File: src/rtl/mnd_pkg.sv
// Shared definitions for the multiply/divide unit: op encodings, FSM states
// and HI/LO select values used by the unit and its surroundings.
package mnd_pkg;

  // Operation select: bit 1 picks divide, bit 0 picks signed.
  localparam logic [1:0] MND_MULTU = 2'b00;
  localparam logic [1:0] MND_MULT  = 2'b01;
  localparam logic [1:0] MND_DIVU  = 2'b10;
  localparam logic [1:0] MND_DIV   = 2'b11;

  // Target of a direct HI/LO write.
  localparam logic HILO_LO = 1'b0;
  localparam logic HILO_HI = 1'b1;

  typedef enum logic [1:0] {
    ST_IDLE = 2'b00,
    ST_MUL  = 2'b01,
    ST_DIV  = 2'b10,
    ST_FIX  = 2'b11
  } mnd_state_e;

endpackage

File: src/rtl/mnd_div_step.sv
// One restoring-division iteration on unsigned magnitudes.
// Purely combinational; the quotient register doubles as the dividend
// shift register, so each step consumes one dividend bit and emits one quotient bit.
module mnd_div_step #(
  parameter int WIDTH = 32
) (
  input  logic [WIDTH-1:0] rem_i,
  input  logic [WIDTH-1:0] quo_i,
  input  logic [WIDTH-1:0] div_i,
  output logic [WIDTH-1:0] rem_o,
  output logic [WIDTH-1:0] quo_o
);

  logic [WIDTH:0] shifted;
  logic [WIDTH:0] diff;

  // Shift in the next dividend bit, trial-subtract, restore if negative.
  always_comb begin
    shifted = {rem_i, quo_i[WIDTH-1]};
    diff    = shifted - {1'b0, div_i};
    if (diff[WIDTH]) begin
      rem_o = shifted[WIDTH-1:0];
      quo_o = {quo_i[WIDTH-2:0], 1'b0};
    end else begin
      rem_o = diff[WIDTH-1:0];
      quo_o = {quo_i[WIDTH-2:0], 1'b1};
    end
  end

endmodule

File: src/rtl/mnd_unit.sv
// Multiply/divide unit with HI/LO result registers and a busy flag.
// Multiply takes MULT_LAT cycles, divide WIDTH+1 cycles (iterations + sign fix-up).
// Requests while busy are ignored; cancel aborts without touching HI/LO.
module mnd_unit
  import mnd_pkg::*;
#(
  parameter int WIDTH    = 32,
  parameter int MULT_LAT = 5
) (
  input  logic             clk,
  input  logic             reset,
  input  logic             start,
  input  logic [1:0]       op,
  input  logic [WIDTH-1:0] a,
  input  logic [WIDTH-1:0] b,
  input  logic             we,
  input  logic             hilo_sel,
  input  logic [WIDTH-1:0] wdata,
  input  logic             cancel,
  output logic             busy,
  output logic [WIDTH-1:0] hi,
  output logic [WIDTH-1:0] lo
);

  localparam int MAX_CNT = (MULT_LAT > WIDTH) ? MULT_LAT : WIDTH;
  localparam int CNT_W   = $clog2(MAX_CNT + 1);
  localparam logic [CNT_W-1:0] CNT_ONE = CNT_W'(1);

  mnd_state_e       state_q, state_d;
  logic [CNT_W-1:0] cnt_q, cnt_d;
  logic [WIDTH-1:0] a_q, a_d;
  logic [WIDTH-1:0] b_q, b_d;
  logic             sgn_q, sgn_d;
  logic [WIDTH-1:0] rem_q, rem_d;
  logic [WIDTH-1:0] quo_q, quo_d;
  logic [WIDTH-1:0] hi_q, hi_d;
  logic [WIDTH-1:0] lo_q, lo_d;

  logic [2*WIDTH-1:0] a_ext, b_ext, prod;
  logic [WIDTH-1:0]   a_in_mag, b_mag;
  logic               a_neg, b_neg, b_zero;
  logic [WIDTH-1:0]   step_rem, step_quo;
  logic [WIDTH-1:0]   quo_fix, rem_fix;

  // Operand conditioning: extended multiply operands, divide magnitudes and signs.
  always_comb begin
    a_ext    = sgn_q ? {{WIDTH{a_q[WIDTH-1]}}, a_q} : {{WIDTH{1'b0}}, a_q};
    b_ext    = sgn_q ? {{WIDTH{b_q[WIDTH-1]}}, b_q} : {{WIDTH{1'b0}}, b_q};
    prod     = a_ext * b_ext;
    a_in_mag = (op[0] && a[WIDTH-1]) ? -a : a;
    a_neg    = sgn_q && a_q[WIDTH-1];
    b_neg    = sgn_q && b_q[WIDTH-1];
    b_mag    = b_neg ? -b_q : b_q;
    b_zero   = (b_q == '0);
    quo_fix  = (a_neg ^ b_neg) ? -quo_q : quo_q;
    rem_fix  = a_neg ? -rem_q : rem_q;
  end

  mnd_div_step #(.WIDTH(WIDTH)) u_div_step (
    .rem_i (rem_q),
    .quo_i (quo_q),
    .div_i (b_mag),
    .rem_o (step_rem),
    .quo_o (step_quo)
  );

  // Next-state and datapath updates; every register holds by default.
  always_comb begin
    state_d = state_q;
    cnt_d   = cnt_q;
    a_d     = a_q;
    b_d     = b_q;
    sgn_d   = sgn_q;
    rem_d   = rem_q;
    quo_d   = quo_q;
    hi_d    = hi_q;
    lo_d    = lo_q;
    case (state_q)
      ST_IDLE: begin
        if (start) begin
          // A start squashed by cancel is simply dropped, and a start
          // always shadows a simultaneous direct write.
          if (!cancel) begin
            a_d   = a;
            b_d   = b;
            sgn_d = op[0];
            rem_d = '0;
            quo_d = a_in_mag;
            if (op[1]) begin
              state_d = ST_DIV;
              cnt_d   = CNT_W'(WIDTH);
            end else begin
              state_d = ST_MUL;
              cnt_d   = CNT_W'(MULT_LAT);
            end
          end
        end else if (we) begin
          if (hilo_sel == HILO_HI) hi_d = wdata;
          else                     lo_d = wdata;
        end
      end
      ST_MUL: begin
        if (cancel) begin
          state_d = ST_IDLE;
          cnt_d   = '0;
        end else if (cnt_q == CNT_ONE) begin
          {hi_d, lo_d} = prod;
          state_d      = ST_IDLE;
          cnt_d        = '0;
        end else begin
          cnt_d = cnt_q - CNT_ONE;
        end
      end
      ST_DIV: begin
        if (cancel) begin
          state_d = ST_IDLE;
          cnt_d   = '0;
        end else begin
          rem_d = step_rem;
          quo_d = step_quo;
          cnt_d = cnt_q - CNT_ONE;
          if (cnt_q == CNT_ONE) state_d = ST_FIX;
        end
      end
      ST_FIX: begin
        state_d = ST_IDLE;
        cnt_d   = '0;
        if (!cancel) begin
          if (b_zero) begin
            lo_d = '1;
            hi_d = a_q;
          end else begin
            lo_d = quo_fix;
            hi_d = rem_fix;
          end
        end
      end
      default: begin
        state_d = ST_IDLE;
        cnt_d   = '0;
      end
    endcase
  end

  // State and result registers; reset clears HI/LO and aborts any operation.
  always_ff @(posedge clk or posedge reset) begin
    if (reset) begin
      state_q <= ST_IDLE;
      cnt_q   <= '0;
      a_q     <= '0;
      b_q     <= '0;
      sgn_q   <= 1'b0;
      rem_q   <= '0;
      quo_q   <= '0;
      hi_q    <= '0;
      lo_q    <= '0;
    end else begin
      state_q <= state_d;
      cnt_q   <= cnt_d;
      a_q     <= a_d;
      b_q     <= b_d;
      sgn_q   <= sgn_d;
      rem_q   <= rem_d;
      quo_q   <= quo_d;
      hi_q    <= hi_d;
      lo_q    <= lo_d;
    end
  end

  assign busy = (state_q != ST_IDLE);
  assign hi   = hi_q;
  assign lo   = lo_q;

endmodule

File: config.mk
export PLATFORM = asap7
export DESIGN_NAME = mnd_unit
export DESIGN_NICKNAME = d
export VERILOG_FILES = /design/src/rtl/mnd_pkg.sv /design/src/rtl/mnd_div_step.sv /design/src/rtl/mnd_unit.sv
export SDC_FILE = /design/constraint.sdc
export NUM_CORES = 2
export LEC_CHECK = 0
export ABC_AREA = 0
export ABC_CLOCK_PERIOD_IN_PS = 1130
export BUFFER_PORTS_ARGS = -buffer_cell BUFx2_ASAP7_75t_R
export CAP_MARGIN = 20
export CORE_ASPECT_RATIO = 1.4
export CORE_MARGIN = 2
export CORE_UTILIZATION = 50
export CORNER = BC
export DETAILED_ROUTE_END_ITERATION = 8
export PLACE_DENSITY = 0.71
export SLEW_MARGIN = 15
export SYNTH_ARGS = -nofsm -noshare
export SYNTH_HDL_FRONTEND = slang
export SYNTH_SLANG_ARGS = --single-unit
File: constraint.sdc
# times in ps, capacitances in fF
create_clock -name clk -period 1130 [get_ports clk]
set_input_delay 56.5 -clock clk [delete_from_list [all_inputs] [get_ports clk]]
set_output_delay 56.5 -clock clk [all_outputs]
set_load 2 [all_outputs]
==> results.sh <==
export IMPL_status="finished, final reports clean"
export IMPL_die_w_um=39.55
export IMPL_initial_core_util=0.5047
export IMPL_initialDrtViolationCount=1753
export IMPL_clock_sinks=201
export IMPL_cpMostUsedCell="FAx1"
export IMPL_timing_final_crit_share=0.9599
export IMPL_setup_violations=0
export IMPL_grt_pass1_wl_um=36000
export IMPL_rows=183
export IMPL_holdCritPathClass="in2reg"
export IMPL_synth_top_cell_by_area="FAx1"
export IMPL_hp_start="b[19]"
export IMPL_drc=0
export IMPL_wl_m3_um=12990
export IMPL_synth_avg_cell_area_um2=0.1108
export IMPL_holdPathEnd="b_q[19]"
export IMPL_detail_route_antenna_nets=0
export IMPL_hold_depth=2
export IMPL_cp_num_buf_inv=9
export IMPL_ys_ff_latch=201
export IMPL_synth_top_area_frac=0.2859
export IMPL_cp_slowest_cell="FAx1"
export IMPL_fmax_mhz=921.9
export IMPL_cts_buffers_inserted=14
export IMPL_io_pins=169
export IMPL_via_per_inst=7.432
export IMPL_seq_area_frac_synth=0.08613
export IMPL_dieArea_um2=2127
export IMPL_wl_um=24340
export IMPL_cp_end_kind="flop"
export IMPL_tns_ps=0
export IMPL_port_buffers=168
export IMPL_stdcell_area_um2=911.5
export IMPL_cts_resized=0
export IMPL_syn_to_final_growth_pct=3.029
export IMPL_diodes=0
export IMPL_cts_hold_buf=0
export IMPL_netlist_area_um2=884.7
export IMPL_die_height_um=53.77
export IMPL_place_hpwl_um=20450
export IMPL_r2r_slack_ps=45
export IMPL_relSlewSlack=0.1906
export IMPL_cp_depth=31
export IMPL_vias=63623
export IMPL_fin_skew_ps=7.980
export IMPL_layout_min_cycle_time_ps=1085
export IMPL_grt_pass1_vias=60415
export IMPL_maxSlewViolCount=0
export IMPL_fin_ws_ps=45.29
export IMPL_cts_max_level=1
export IMPL_crit_type="reg2reg"
export IMPL_wl_m2_um=6555
export IMPL_grt_overflow_total=0
export IMPL_synth_distinct_cells=44
export IMPL_synth_area_leaders="FAx1 (29%), INVx1 (11%), NOR2x1 (11%)"
export IMPL_place_ws_ps=50.81
export IMPL_core_region_area_um2=1753
export IMPL_r2r_end="hi[24]"
export IMPL_post_synth_top_count_cell="INVx1"
export IMPL_synth_flop_cell="DFFASRHQNx1"
export IMPL_clockBufferDepth=3
export IMPL_synthCells=7983
export IMPL_required_ps=1174
export IMPL_cp_start_kind="flop"
export IMPL_drive_gt1_frac=0.2613
export IMPL_track_usage=0.1365
export IMPL_crit_family="adder cells"
export IMPL_synth_async_reset_ratio=1.000
export IMPL_grt_max_degree=93
export IMPL_rsz0062_at_grt="no"
export IMPL_netlist_top_cells_count="INVx1 (2283), FAx1 (1239), NOR2x1 (1102)"
export IMPL_dr_pass1_iters=6
export IMPL_postPlaceCellArea_um2=903.1
export IMPL_utilization=0.5200
export IMPL_routedWlPerCell_um=2.843
export IMPL_finalHoldViolations=0
export IMPL_root_buffer="BUFx16f"
export IMPL_cap_violations=0
export IMPL_cpPeakStageDelay_ps=115
export IMPL_tightest_slew_ps=259.0
export IMPL_crit_fanout=22
export IMPL_reg2reg_from="b_q[3]"
export IMPL_yosys_warnings=1
export IMPL_wl_m4_um=3519
export IMPL_gp_congestion=0.6605
export IMPL_arrival_ps=1129
export IMPL_cts_tree="done"
export IMPL_reg2reg_depth=31
export IMPL_nets=9439
export IMPL_clkSlewWorstSetupHoldPaths_ps=15
export IMPL_clk_latency_ps=62
[registers in the layout, summed over array words and instances (netlist names)]
signal / flops
a_q: 32
b_q: 32
hi: 32
lo: 32
quo_q: 32
rem_q: 32
cnt_q: 6
state_q: 2
sgn_q: 1
[placed cells by master (no fill, tap or decap), types with 12 or more instances in the layout]
master | netlist | final
NOR2x1 | 1102 | 1102
AO22x1 | 19 | 19
BUFx24 | 0 | 12
AO221x1 | 46 | 46
OA21x2 | 233 | 233
AND4x1 | 23 | 23
BUFx6f | 1 | 31
OA211x2 | 65 | 65
BUFx2 | 439 | 169
BUFx3 | 3 | 142
AO21x1 | 205 | 205
MAJx2 | 194 | 194
OR2x2 | 215 | 215
OAI21x1 | 67 | 67
OA22x2 | 27 | 27
XOR2x2 | 246 | 246
INVx1 | 2283 | 2282
TIEHIx1 | 1 | 201
AO32x1 | 26 | 26
OR3x1 | 165 | 164
AO222x2 | 16 | 16
XNOR2x2 | 560 | 560
FAx1 | 1239 | 1239
DFFASRHQNx1 | 201 | 201
AND2x2 | 169 | 169
NAND2x1 | 226 | 225
AOI21x1 | 49 | 49
AND3x1 | 87 | 87
[cell type report]
cell class / count / area [µm²]
tap: 458 / 13.36
clock inverter: 4 / 1.079
timing repair buffer: 341 / 29.19
fill: 9129 / 841.5
inverter: 2283 / 99.89
multi-input combinational: 5054 / 676.2
sequential: 201 / 76.20
tie: 201 / 8.792
clock buffer: 19 / 6.809
[stage by stage]
stage / hold slack [ps] / cells
finish: 8.513 / 8561
global route: 3.460 / 8561
CTS: 2.072 / 8556
detailed placement: 38.70 / 8533
global placement: 38.65 / 8533
floorplan: 37.24 / 8183
[logic make-up (layout without fill, tap and decap cells)]
group	count (synthesis)	in the layout	share of synthesized area
adder cells (fa/ha/maj)	1433	1433	0.3146
buffers and inverters	2727	2647	0.1496
AO/OA/AOI/OAI	794	794	0.1012
AND/OR/NAND/NOR	2019	2019	0.2018
XOR/XNOR	808	808	0.1465
flip-flops	201	201	0.08613
other	1	201	0.00004944
[layer usage]
| metal | GRT usage | share of wire |
|---|---|---|
| M7 | 0 | 0.00012 |
| M6 | 0 | 0.00021 |
| M5 | 0.04084 | 0.052 |
| M4 | 0.03602 | 0.14 |
| M3 | 0.3074 | 0.53 |
| M2 | 0.2758 | 0.27 |
[worst register-to-register path, delay by kind of cell (launching register included)]
family / cells / stage delay (ps)
fa+ha+maj: 9 / 447
buf+inv: 9 / 228
compound gates: 8 / 177
simple gates: 3 / 80
flops: 1 / 74
xor+xnor: 2 / 63
[what timing repair did]
item                                   in CTS  in global routing
setup endpoints to repair                   0                  3
setup buffers                               0                  5
endpoints found under the hold margin       0                  0
[worst max-delay path by stage]
stage / from / end / slack, ps
detailed placement: b_q[3] / hi[30] / 51
CTS: b_q[3] / hi[30] / 50
global placement: b_q[3] / hi[30] / 64
floorplan: b_q[31] / hi[31] / 42
global route: b_q[3] / hi[24] / 6
finish: b_q[3] / hi[24] / 45
Power is not shown: default switching activity piles up to over one toggle a cycle in this logic, so the estimate is an artifact.
